<file path="src/rtl/dut_arb_pkg.sv">
// Shared types and helpers for the frame-aware round-robin arbiter.
//   arb_state_e : arbiter FSM state (IDLE = no frame open, LOCKED = frame open)
//   rr_next     : round-robin pointer increment, wrapping at num_if
package dut_arb_pkg;

  typedef enum logic {
    ARB_IDLE   = 1'b0,
    ARB_LOCKED = 1'b1
  } arb_state_e;

  // num_if is always a power of two here, so the modulo reduces to a wrap.
  function automatic int unsigned rr_next(input int unsigned ptr, input int unsigned num_if);
    return (ptr + 1) % num_if;
  endfunction

endpackage

</file>
<file path="src/rtl/dut_rr_picker.sv">
// Combinational round-robin picker.
//   req     in  NUM_IF    request vector
//   ptr     in  ID_WIDTH  highest-priority index for this pick
//   gnt_id  out ID_WIDTH  first requesting index at or after ptr (mod NUM_IF)
//   gnt_any out 1         any request present (gnt_id is don't-care otherwise)
module dut_rr_picker #(
  parameter int ID_WIDTH = 2,
  parameter int NUM_IF   = 4
) (
  input  logic [NUM_IF-1:0]   req,
  input  logic [ID_WIDTH-1:0] ptr,
  output logic [ID_WIDTH-1:0] gnt_id,
  output logic                gnt_any
);

  logic [2*NUM_IF-1:0] dbl;
  logic [NUM_IF-1:0]   rot;
  logic [ID_WIDTH-1:0] idx;

  // Rotate so ptr lands on bit 0, pick the lowest set bit, then un-rotate
  // by adding ptr back (wraps naturally in ID_WIDTH bits).
  always_comb begin
    dbl = {req, req} >> ptr;
    rot = dbl[NUM_IF-1:0];
    idx = '0;
    for (int i = NUM_IF - 1; i >= 0; i--) begin
      if (rot[i]) idx = ID_WIDTH'(i);
    end
  end

  assign gnt_id  = idx + ptr;
  assign gnt_any = |req;

endmodule

</file>
<file path="src/rtl/dut_frame_arbiter.sv">
// Frame-aware round-robin arbiter feeding the 18x18 math wrapper.
// Merges NUM_IF valid/ready beat streams into one registered output stream
// tagged with the source ID. Once a frame's first beat is accepted the grant
// stays with that source until its last beat, so frames never interleave.
//   clk, nreset        clock, asynchronous active-low reset
//   in_data            NUM_IF*DATA_WIDTH, interface i at [i*DATA_WIDTH +: DATA_WIDTH]
//   in_last/in_valid   per-interface frame-last / beat-valid
//   in_ready           per-interface accept, one-hot or zero
//   out_data*          registered arbitrated beat, source id, last, valid
//   out_data_ready     downstream accept
module dut_frame_arbiter
  import dut_arb_pkg::*;
#(
  parameter int  DATA_WIDTH            = 36,  // >= 36: carries two 18-bit operands
  parameter int  IN_INTERFACE_ID_WIDTH = 2,
  localparam int NUM_IF                = 2 ** IN_INTERFACE_ID_WIDTH,
  localparam int ID_WIDTH              = IN_INTERFACE_ID_WIDTH
) (
  input  logic                         clk,
  input  logic                         nreset,
  input  logic [NUM_IF*DATA_WIDTH-1:0] in_data,
  input  logic [NUM_IF-1:0]            in_last,
  input  logic [NUM_IF-1:0]            in_valid,
  output logic [NUM_IF-1:0]            in_ready,
  output logic [DATA_WIDTH-1:0]        out_data,
  output logic [ID_WIDTH-1:0]          out_data_source_id,
  output logic                         out_data_last,
  output logic                         out_data_valid,
  input  logic                         out_data_ready
);

  arb_state_e            state, state_nxt;
  logic [ID_WIDTH-1:0]   owner, rr_ptr, pick_id, sel;
  logic                  pick_any, load_en, xfer, sel_last;
  logic [DATA_WIDTH-1:0] sel_data;

  dut_rr_picker #(.ID_WIDTH(ID_WIDTH), .NUM_IF(NUM_IF)) u_pick (
    .req     (in_valid),
    .ptr     (rr_ptr),
    .gnt_id  (pick_id),
    .gnt_any (pick_any)
  );

  // Output register can take a new beat when empty or draining this cycle.
  assign load_en  = !out_data_valid || out_data_ready;
  assign sel      = (state == ARB_LOCKED) ? owner : pick_id;
  assign sel_data = in_data[sel*DATA_WIDTH +: DATA_WIDTH];
  assign sel_last = in_last[sel];
  assign xfer     = in_valid[sel] && in_ready[sel];

  // State register
  always_ff @(posedge clk or negedge nreset) begin
    if (!nreset) state <= ARB_IDLE;
    else         state <= state_nxt;
  end

  // Next-state logic
  always_comb begin
    state_nxt = state;
    case (state)
      ARB_IDLE:   if (xfer && !sel_last) state_nxt = ARB_LOCKED;
      ARB_LOCKED: if (xfer &&  sel_last) state_nxt = ARB_IDLE;
      default:    state_nxt = ARB_IDLE;
    endcase
  end

  // Output decode: while LOCKED the owner keeps ready even if it drops valid,
  // which keeps everyone else blocked until its last beat. Gated by nreset so
  // no source sees a beat accepted while the arbiter is held in reset.
  always_comb begin
    in_ready = '0;
    if (nreset && load_en && (state == ARB_LOCKED || pick_any)) in_ready[sel] = 1'b1;
  end

  // Owner is captured on a frame's first beat; the pointer advances past the
  // source whose frame just closed.
  always_ff @(posedge clk or negedge nreset) begin
    if (!nreset) begin
      owner  <= '0;
      rr_ptr <= '0;
    end else if (xfer) begin
      if (state == ARB_IDLE && !sel_last) owner <= sel;
      if (sel_last) rr_ptr <= ID_WIDTH'(rr_next(32'(sel), NUM_IF));
    end
  end

  // Output register: refill on xfer, otherwise drain on ready; payload holds.
  always_ff @(posedge clk or negedge nreset) begin
    if (!nreset) begin
      out_data           <= '0;
      out_data_source_id <= '0;
      out_data_last      <= 1'b0;
      out_data_valid     <= 1'b0;
    end else if (xfer) begin
      out_data           <= sel_data;
      out_data_source_id <= sel;
      out_data_last      <= sel_last;
      out_data_valid     <= 1'b1;
    end else if (out_data_ready) begin
      out_data_valid     <= 1'b0;
    end
  end

endmodule
</file>
<file path="config.mk">
export PLATFORM = ihp-sg13g2
export DESIGN_NAME = dut_frame_arbiter
export DESIGN_NICKNAME = d
export VERILOG_FILES = /design/src/rtl/dut_arb_pkg.sv /design/src/rtl/dut_rr_picker.sv /design/src/rtl/dut_frame_arbiter.sv
export SDC_FILE = /design/constraint.sdc
export NUM_CORES = 1
export LEC_CHECK = 0
export BUFFER_PORTS_ARGS = -buffer_cell sg13g2_buf_2
export CORE_MARGIN = 20
export CORE_UTILIZATION = 35
export DETAILED_ROUTE_END_ITERATION = 8
export PLACE_DENSITY = 0.66
export SLEW_MARGIN = 15
export SYNTH_ARGS = -nofsm -noshare
export SYNTH_HDL_FRONTEND = slang
export SYNTH_SLANG_ARGS = --single-unit
</file>
<file path="constraint.sdc">
create_clock -name clk -period 4.3 [get_ports clk]
set_input_delay 0.645 -clock clk [delete_from_list [all_inputs] [get_ports clk]]
set_output_delay 0.645 -clock clk [all_outputs]
set_load 0.05 [all_outputs]
</file>
==> impl_results.md, run 1 <==
* Final worst path period share at a little under two thirds
* Seq/Total Area, Yosys at around 42%
* Flops & latches, synth at 45
* Post-CTS Hold Fix Bufs at 0
* RSZ-0062 raised after global routing: false
* Mean routed wirelength per cell at between 30 and 40 um
* Syn nets at roughly 370
* Clock network power share at around 6.4%
* Placement row count at 31
* Total power per unit cell area at around 370 nW/um^2
* Dominant cell type by area after synthesis: sg13g2_dfrbpq_1
* Final Hold Viols at 0
* Via count of the first global-routing pass at around 2800
* Max-cap violation count at 0
* Max Root-Sink Buffers at 2
* Instance count of the mapped netlist at between 200 and 250
* Maximum operating frequency at 367 MHz
* Clock latency on the worst-skew pair at 230 ps
* Fraction of the core area covered by cells at the end of the flow at around half
* Max-slew headroom at just over 70%
* Die Wd at around 160 um
* Number of antenna violations at the first check in global routing at 0
* Filler Cell Count at between 800 and 900
* Metal4 routed WL at roughly 220 um
* Mean cell area of the mapped netlist at 24.9 um^2
* Switching part of the total at between 30% and 40%
* Number of buffers created by CTS at 9
* Number of design-rule violations left by the first detailed-router iteration at 83
* Die ar. at 26300 um^2
* Port Buf Inserts at roughly 200
* Slew Limit Fails at 0
* First-pass detailed-route iteration total at 4
* Chip height at 162 um
* ANT nets after route at 0
* # diodes at 0
* Detailed-route via count at ~2500
* Top cells by instance count after synthesis: sg13g2_dfrbpq_1 (45), sg13g2_mux2_1 (41), sg13g2_mux4_1 (37)
* Area share of the leading cell type in the synthesized netlist at about 42%
* Clock sinks at between 40 and 50
* Startpoint type of the worst setup path: input pin
* Category of the most critical setup path: input pin to output pin
* Worst Skew at 5.98 ps
* Total I/O pin count at 199
* Worst-path maximum fanout at 8
* Starting density of the core at 36.6%
* GP Congestion at roughly 0.58
* Type of element capturing the critical path: output pin
* Clock-pin slew on the worst setup and hold paths at 50 ps
* Number of synthesis warnings at 1
* Cell area after synthesis at roughly 5200 um^2
* Cell type with the highest occurrence count on the critical path: sg13g2_buf_2
* Design internal power at around 1700 uW
* Cell area after placement at 6970 um^2
* Power spent charging and discharging nets at between 900 and 1000 uW
* Number of distinct library cell variants in the gate-level netlist after synthesis at 28
* CTS tree: done
* Slowest cell on the critical path: sg13g2_buf_1
* Buffers inserted during post-CTS setup optimization at 0
* GRT Overall Usage at 7.61%
* DR vias/cell at between 5 and 6
* Hold Crit Class: register to register
* Final HPWL DP at 13.2 mm
* H-tree lvl count at 3
* Tapcell count at 0
* Total leakage power at between 0.4 and 0.5 uW
* Comb pwr share at just under 60%
* Fraction of final layout cells with drive strength greater than 1 at around 49%
* Tightest Pin Transition at 694 ps
* Final-layout setup total negative slack at 0 ps
* Maximum number of pins on one net before global-route repair at 9
* Pins over their fanout limit at 0
* First-pass GRT wire length at approximately 22 mm
* Floorplan core area at 14300 um^2
* CP peak stage delay at 270 ps
* Number of design rule violations left after detail routing at 0
* Clock tree root buffer cell: sg13g2_buf_4
* Area growth from synthesis to layout at 36.4%
* Flip-flop cell with the highest count after synthesis: sg13g2_dfrbpq_1
* Final critical-path required period at approximately 2700 ps
* Cell with the most instances after synthesis: sg13g2_dfrbpq_1
* Cell types occupying the most area after synthesis: sg13g2_dfrbpq_1 (42%), sg13g2_mux4_1 (27%), sg13g2_mux2_1 (14%)
* Final standard cell area without fillers at 7120 um^2
* Final #Nets at 582
* Total Metal3 wirelength after detailed routing at around 6.5 mm
* DRT Wirelength at between 15 and 20 mm
* Arrival time at the worst endpoint at 2080 ps
* Sequential share of power at between 30% and 40%
* Status: completed
* Congestion Overflow GR at 0
* Highest ir drop seen on vdd at ~4.0 mV
* Count of instances resized after the clock tree is built at 0
* # setup viols final at 0
* Worst path cell trace: buf_2 -> nor2b_1 -> o21ai_1 -> nand4_1 -> nand2_1 -> buf_1 -> and2_1 -> buf_2
* Post-route Metal2 wirelength at about 8.4 mm
* Required time at the endpoint of the critical path at between 3000 and 4000 ps
==> final cells by class <==
cell class / instances / area [um^2] / share of cell area, %
clock inverter: 3 / 16.3 / 0.229
sequential: 45 / 2200 / 31.0
inverter: 8 / 43.5 / 0.611
timing repair buffer: 221 / 1960 / 27.6
multi-input combinational: 142 / 2760 / 38.8
clock buffer: 9 / 131 / 1.83
==> power by group through the flow <==
stage	combinational, uW	sequential [uW]	clock [uW]
global placement	1550	949	0
detailed placement	1560	948	0
global route	1640	958	192
finish	1540	939	171
floorplan	943	1230	0
CTS	1560	944	177
==> worst paths after layout <==
kind	cells after the start	startpoint	to	slack (ps)
max	8	in_valid[2]	in_ready[1]	1570
min	2	out_data_last$_DFFE_PN0P_	out_data_last$_DFFE_PN0P_	300
max reg2reg	9	rr_ptr[0]$_DFFE_PN0P_	out_data[25]$_DFFE_PN0P_	1980
min reg2reg	2	out_data_last$_DFFE_PN0P_	out_data_last$_DFFE_PN0P_	300
max in group asynchronous	3	nreset	out_data[31]$_DFFE_PN0P_	3110
min in group asynchronous	1	nreset	out_data[2]$_DFFE_PN0P_	660
==> worst max-delay path, delay by kind of cell <==
kind	cells	cell delay [ps]
compound gates	1	190
buf+inv	3	500
simple gates	4	760
==> placed cells by master, fill, tap and decap left out, drive strengths merged <==
| master | count |
|---|---|
| nand2 | 9 |
| mux2 | 41 |
| and3 | 1 |
| a21o | 1 |
| nor2 | 12 |
| nor2b | 6 |
| and4 | 2 |
| a221oi | 3 |
| mux4 | 37 |
| nand4 | 2 |
| nand3 | 3 |
| and2 | 4 |
| xnor2 | 1 |
| nand2b | 3 |
| buf | 230 |
| dfrbpq | 45 |
| inv | 11 |
| o21ai | 6 |
| a22oi | 3 |
| nor3 | 3 |
| or4 | 1 |
| a21oi | 4 |
==> per-stage QoR <==
stage	power [uW]	setup WS, ps	hold slack [ps]	std cells
after floorplan	2180	1780	299	210
after detailed placement	2510	1480	284	416
after global routing	2790	1420	317	428
after CTS	2680	1540	299	428
final	2650	1570	297	428
after global placement	2500	1500	273	416
==> kinds of logic after synthesis <==
group / after synthesis / synth area share (%)
and+or+nand+nor: 46 / 7.96
xor gates and xnor gates: 1 / 0.278
muxes: 78 / 41.2
DFF: 45 / 42.2
AOI/OAI and AO/OA: 17 / 3.44
buffers and inverters: 23 / 4.86
==> per-layer routing <==
metal / share of wire [%] / track usage (%) / up-vias
Metal1: - / - / 1323
Metal5: 0 / 0 / -
Metal4: 1.5 / 0 / 0
Metal2: 56 / 19.4 / 1141
Metal3: 43 / 12.0 / 37
==> flip-flops by register name (all words and copies together) (netlist names) <==
signal and cells:
out_data 36, rr_ptr 2, owner 2, state 1, out_data_source_id 2, out_data_last 1
out_data_valid 1
Note: power is estimated with default switching activity, not from simulation.
==> run 2: changes to the inputs <==
- clock period: 4.3 -> 2.76 ns (I/O delays scaled with it)
==> run 2 against run 1 <==
Global-route usage about the same. Register-to-register slack worse by 1300 ps. Largest cell class unchanged. Hold slack worse by 11 ps. Critical path depth up 1. Final cell count up 1.4%. Clock skew about the same. Flip-flop and latch count unchanged. Sequential power up 57%. Largest power group unchanged. First-iteration DRC count down 9.6%. Routed wire length down 0.13%.
==> impl_results.md, run 2 (same netlist as run 1, synthesis figures left out) <==
* Clock latency on the worst-skew pair at 230 ps
* Number of design-rule violations left by the first detailed-router iteration at 75
* Slew Limit Fails at 0
* Placement row count at 31
* Max-cap violation count at 0
* GRT Overall Usage at 7.56%
* # setup viols final at 0
* RSZ-0062 raised after global routing: false
* Final critical-path required period at ~2100 ps
* Worst-path maximum fanout at 7
* Total I/O pin count at 199
* Total power per unit cell area at 577 nW/um^2
* Clock sinks at 45
* First-pass GRT wire length at about 22 mm
* Via count of the first global-routing pass at ~2800
* CTS tree: done
* Final Hold Viols at 0
* Area occupied by multi-input gates at between 2000 and 3000 um^2
* Worst path cell trace: buf_2 -> nor2b_1 -> o21ai_1 -> nand4_1 -> nand2_1 -> buf_1 -> inv_1 -> nor2_1 -> buf_2
* Post-CTS Hold Fix Bufs at 0
* Tapcell count at 0
* First-pass detailed-route iteration total at 5
* Cell area after placement at 7030 um^2
* Setup crit start: in_valid[2]
* Category of the most critical setup path: input pin to output pin
* Filler Cell Count at between 800 and 900
* CP peak stage delay at ~240 ps
* Number of antenna violations at the first check in global routing at 0
* Hold Crit Class: register to register
* Final #Nets at around 590
* Maximum operating frequency at 471 MHz
* Chip height at approximately 160 um
* Congestion Overflow GR at 0
* DRT Wirelength at approximately 15 mm
* H-tree lvl count at 3
* Final worst path period share at between 70% and 80%
* Highest ir drop seen on vdd at 6.35 mV
* ANT nets after route at 0
* Startpoint type of the worst setup path: input pin
* Detailed-route via count at approximately 2500
* Family of cells with the greatest summed delay on the critical path: simple AND/OR/NAND/NOR gates
* Worst setup margin at ~640 ps
* Type of element capturing the critical path: output pin
* Floorplan core area at approximately 14000 um^2
* Final HPWL DP at 13.2 mm
* Count of buffer and inverter cells on the critical path at 4
* Number of design rule violations left after detail routing at 0
* Clock-pin slew on the worst setup and hold paths at ~50 ps
* Fraction of final layout cells with drive strength greater than 1 at between 40% and 50%
* Clock tree root buffer cell: sg13g2_buf_4
* Number of buffers created by CTS at 9
* Required time at the endpoint of the critical path at between 2000 and 2500 ps
* Status: completed
* Worst Skew at about 5.8 ps
* Hold path startpoint: out_data_source_id[0]$_DFFE_PN0P_
* Total leakage power at 0.493 uW
* Arrival time at the worst endpoint at 1710 ps
* Final standard cell area without fillers at slightly above 7000 um^2
* Worst Setup Slack post-DPL at between 400 and 500 ps
* Mean routed wirelength per cell at 34.9 um
* Register containing the most flip-flops in the final layout: out_data
* Starting density of the core at 36.6%
* GP Congestion at 0.592
* Critical register-to-register path startpoint: rr_ptr[1]$_DFFE_PN0P_
* Commonest cells after routing, fill and taps aside: sg13g2_buf_2 (202), sg13g2_dfrbpq_1 (45), sg13g2_mux2_1 (41)
* Storage element area at 2200 um^2
* Port Buf Inserts at ~200
* Slowest cell on the critical path: sg13g2_nand4_1
* Maximum number of pins on one net before global-route repair at 9
* Pins over their fanout limit at 0
* DR vias/cell at approximately 5.8
* Max Root-Sink Buffers at 2
* Tightest Pin Transition at roughly 420 ps
* Most common cell after layout, fill and taps aside: sg13g2_buf_2
* Die Wd at around 160 um
* Die ar. at 26300 um^2
* Buffers inserted during post-CTS setup optimization at 0
* # diodes at 0
* Area growth from synthesis to layout at 37.4%
* Final-layout setup total negative slack at 0 ps
* Max reg flops at 36
* Count of instances resized after the clock tree is built at 0
* Cell type with the highest occurrence count on the critical path: sg13g2_buf_2
* Max-slew headroom at 83.4%
## run 2: cell types whose count changed in the layout (fill, tap and decap cells not counted)
cell	delta
sg13g2_buf_2	+4
sg13g2_buf_1	+2
## run 2: through the flow
| stage | cells | total power, uW | util, % | hold WS, ps |
|---|---|---|---|---|
| floorplan | 210 | 3390 | - | 299 |
| global route | 434 | 4330 | 50.2 | 315 |
| finish | 434 | 4140 | 50.2 | 286 |
| global placement | 422 | 3880 | 49.2 | 274 |
| detailed placement | 422 | 3910 | 49.2 | 276 |
| CTS | 434 | 4180 | 50.2 | 289 |
## run 2: report_power, final
part           switching (uW)  internal, uW
Sequential                122          1350
Clock                     145           123
Combinational            1170          1230
Total                    1440          2700
## run 2: layer usage
layer   vias up  GRT usage [%]  wire, um
Metal1     1336              -         -
Metal2     1132           19.3      8540
Metal3       36           11.8      6460
Metal4        2              0       128
Metal5        -              0         6
## run 2: path summary, 6_finish.rpt
path / end / slack [ps] / cells after the start
max: in_ready[3] / 640 / 9
min: out_data_source_id[0]$_DFFE_PN0P_ / 290 / 2
max reg2reg: out_data[15]$_DFFE_PN0P_ / 690 / 7
min reg2reg: out_data_source_id[0]$_DFFE_PN0P_ / 290 / 2
max in group asynchronous: out_data[29]$_DFFE_PN0P_ / 1460 / 5
min in group asynchronous: out_data_last$_DFFE_PN0P_ / 420 / 1
## run 2: worst reg2reg max path, stage delays in order, from the launching register on
cell	delay, ps
sg13g2_dfrbpq_1	260
sg13g2_nor2b_1	160
sg13g2_o21ai_1	100
sg13g2_a221oi_1	320
sg13g2_buf_1	340
sg13g2_buf_1	340
sg13g2_mux4_1	310
sg13g2_mux2_1	120
## run 2: cell type report
cell class,instances,share of cell area (%)
flip-flops and latches,45,30.7
clock inverters,3,0.228
repair buffers,227,28.1
multi-input cells,142,38.5
clock buffers,9,1.82
inverters,8,0.607
==> run 3: changes to the inputs <==
- ABC_AREA: default -> 1
- clock period: 2.76 -> 2 ns (I/O delays scaled with it)
==> run 3 against run 2 <==
Clock skew rose by 1.4 ps. Critical path depth rose by 8. Global-route usage grew 1.1 points. Total power is 67% higher. Via count increased by 41%. Routed wire length rose by 15%. Synthesized area is 2.3% lower. Clock power up 37%.
==> impl_results.md, run 3 <==
* Global route hottest layer: Metal2
* Congestion Overflow GR at 0
* GRT Overall Usage at between 8 and 9%
* Count of buffer and inverter cells on the critical path at 4
* Tapcell count at 0
* Final worst path period share at between 90 and 100%
* Final critical-path required period at between 1500 and 2000 ps
* Worst Skew at between 7 and 8 ps
* Tightest Pin Transition at ~230 ps
* Pins over their fanout limit at 0
* # setup viols final at 0
* Worst setup margin at 1.09 ps
* Seq/Total Area, Yosys at 43.2%
* Most common cell after layout, fill and taps aside: sg13g2_buf_2
* Sequential share of power at between 20 and 30%
* Dominant cell type by area after synthesis: sg13g2_dfrbpq_1
* Die ar. at roughly 26000 um^2
* Chip height at around 160 um
* Commonest cells after routing, fill and taps aside: sg13g2_buf_2 (210), sg13g2_a22oi_1 (72), sg13g2_dfrbpq_1 (43)
* Cell with the most instances after synthesis: sg13g2_a22oi_1
* Register containing the most flip-flops in the final layout: out_data
* Mean cell area of the mapped netlist at about 14 um^2
* Final HPWL DP at ~14 mm
* Max Root-Sink Buffers at 2
* CP peak stage delay at 250 ps
* Fraction of the core area covered by cells at the end of the flow at about 58%
* Area growth from synthesis to layout at 59.4%
* Max-cap violation count at 0
* Number of antenna violations at the first check in global routing at 0
* Floorplan core area at 14100 um^2
* Maximum number of pins on one net before global-route repair at 9
* DR vias/cell at approximately 5.7
* Number of buffers created by CTS at 9
* Flip-flop cell with the highest count after synthesis: sg13g2_dfrbpq_1
* Comb pwr share at about two thirds
* First-pass detailed-route iteration total at 4
* Mean routed wirelength per cell at ~28 um
* Type of element capturing the critical path: output pin
* Maximum operating frequency at between 500 and 600 MHz
* Max-slew headroom at ~91%
* Status: completed
* Cell area after synthesis at 5100 um^2
* Worst-path maximum fanout at 7
* RSZ-0062 raised after global routing: true
* Category of the most critical setup path: register to output pin
* Family of cells with the greatest summed delay on the critical path: simple AND/OR/NAND/NOR gates
* GRT Metal3 Usage at between 10% and 20%
* Number of design rule violations left after detail routing at 0
* Port Buf Inserts at 198
* Design internal power at 4000 uW
* Clock-pin slew on the worst setup and hold paths at 40 ps
* H-tree lvl count at 3
* Metal4 layer usage reported by global route at 0%
* Total power per unit cell area at about 850 nW/um^2
* Syn nets at ~520
* Clock latency on the worst-skew pair at between 200 and 250 ps
* Cell types occupying the most area after synthesis: sg13g2_dfrbpq_1 (43%), sg13g2_a22oi_1 (15%), sg13g2_nor2_1 (7.3%)
* Fraction of final layout cells with drive strength greater than 1 at 53.5%
* Number of distinct library cell variants in the gate-level netlist after synthesis at 23
* # diodes at 0
* Clock tree root buffer cell: sg13g2_buf_4
* Total I/O pin count at 199
* Flops & latches, synth at 45
* Placed cells at ~600
* Instance count of the mapped netlist at 364
* Final #Nets at 777
* Clock network power share at 5.3%
* Total leakage power at 0.437 uW
* ANT nets after route at 0
* DRT Wirelength at 17.5 mm
* Via count of the first global-routing pass at about 3600
* Starting density of the core at between 30% and 40%
* Final-layout setup total negative slack at 0 ps
* Max reg flops at 36
* Highest ir drop seen on vdd at between 10 and 15 mV
* Required time at the endpoint of the critical path at about 1700 ps
* GP Congestion at about 0.63
* Slew Limit Fails at 0
* Slowest cell on the critical path: sg13g2_dfrbpq_2
* Arrival time at the worst endpoint at roughly 1700 ps
* Final Hold Viols at 0
* Cell area after placement at roughly 7100 um^2
* Switching part of the total at about 42%
* Top cells by instance count after synthesis: sg13g2_a22oi_1 (72), sg13g2_nor2_1 (51), sg13g2_dfrbpq_1 (45), sg13g2_nand2_1 (45), sg13g2_a21oi_1 (40)
* Number of design-rule violations left by the first detailed-router iteration at roughly 150
* CTS tree: done
* Filler-free cell count of the finished design at 623
* Final standard cell area without fillers at slightly above 8000 um^2
* First-pass GRT wire length at 25.0 mm
* Worst Setup Slack post-DPL at -86.4 ps
* Area share of the leading cell type in the synthesized netlist at a little over two fifths
* Routing usage on Metal2 at roughly 22%
* Placement row count at 31
* Number of synthesis warnings at 1
* Hold Crit Class: register to register
* Die Wd at approximately 160 um
* Power spent charging and discharging nets at a little under 3000 uW
* Clock sinks at 45
* Detailed-route via count at roughly 3500
* Startpoint type of the worst setup path: register
* Worst path cell trace: nand2_1 -> nand2_2 -> nand2_1 -> nand2_1 -> nand2_1 -> nand2_2 -> nand2_2 -> nor2b_1 -> nor2b_1 -> nand2_2 -> nand3_1 -> buf_8 -> nor2_2 -> buf_2 -> inv_2 -> nor2_2 -> buf_8
-- run 3: worst paths after layout --
check / startpoint / end / slack, ps / depth (start not counted)
hold reg to reg: owner[1]$_DFFE_PN0P_ / owner[1]$_DFFE_PN0P_ / 290 / 2
setup / recovery: rr_ptr[0]$_DFFE_PN0P_ / in_ready[2] / 1 / 17
max in group asynchronous: nreset / out_data_last$_DFFE_PN0P_ / 990 / 4
setup reg to reg: rr_ptr[0]$_DFFE_PN0P_ / out_data[30]$_DFFE_PN0P_ / 10 / 22
min in group asynchronous: nreset / out_data[35]$_DFFE_PN0P_ / 300 / 1
hold / removal: owner[1]$_DFFE_PN0P_ / owner[1]$_DFFE_PN0P_ / 290 / 2
-- run 3: kinds of logic (layout without fill, tap and decap cells) --
group           Yosys count  count (layout)  synth area share [%]
simple gates            163             163                  25.8
compound gates          116             116                  23.3
flops                    45              45                  43.2
buf+inv                  40             299                  7.69
-- run 3: worst min-delay path, stage by stage (launching register included) --
cell and delay (ps):
sg13g2_dfrbpq_1 190, sg13g2_nand2_1 40, sg13g2_nand2_1 40
-- run 3: power groups by stage --
stage	clock network [uW]	registers [uW]	logic [uW]
after global placement	0	2020	3630
after detailed placement	0	2020	3680
after global routing	411	2080	4850
after CTS	379	2020	3760
final	366	2040	4510
after floorplan	0	2630	1870
-- run 3: per-stage QoR --
step	total power [uW]	hold WS (ps)
after CTS	6160	294
after detailed placement	5710	283
after floorplan	4500	266
final	6920	294
after global placement	5640	281
after global routing	7340	292
-- run 3: cell type report --
type / instances / area [um^2]
multi-input cells: 279 / 2790
fillers: 809 / 5980
repair buffers: 273 / 2890
clock inverters: 3 / 16.3
flip-flops and latches: 45 / 2210
clock buffers: 9 / 131
inverters: 14 / 92.5
-- run 3: per-layer routing --
layer | wire [um] | vias up
Metal3 | 7500 | 90
Metal5 | 104 | -
Metal4 | 525 | 4
Metal2 | 9340 | 1605
Metal1 | - | 1840
-- run 3: repair_timing --
item	CTS	global route
hold buffers	0	0
gates cloned	0	0
pin swaps	2	12
setup endpoints to repair	28	49
setup buffers	6	15
resized for setup	15	111
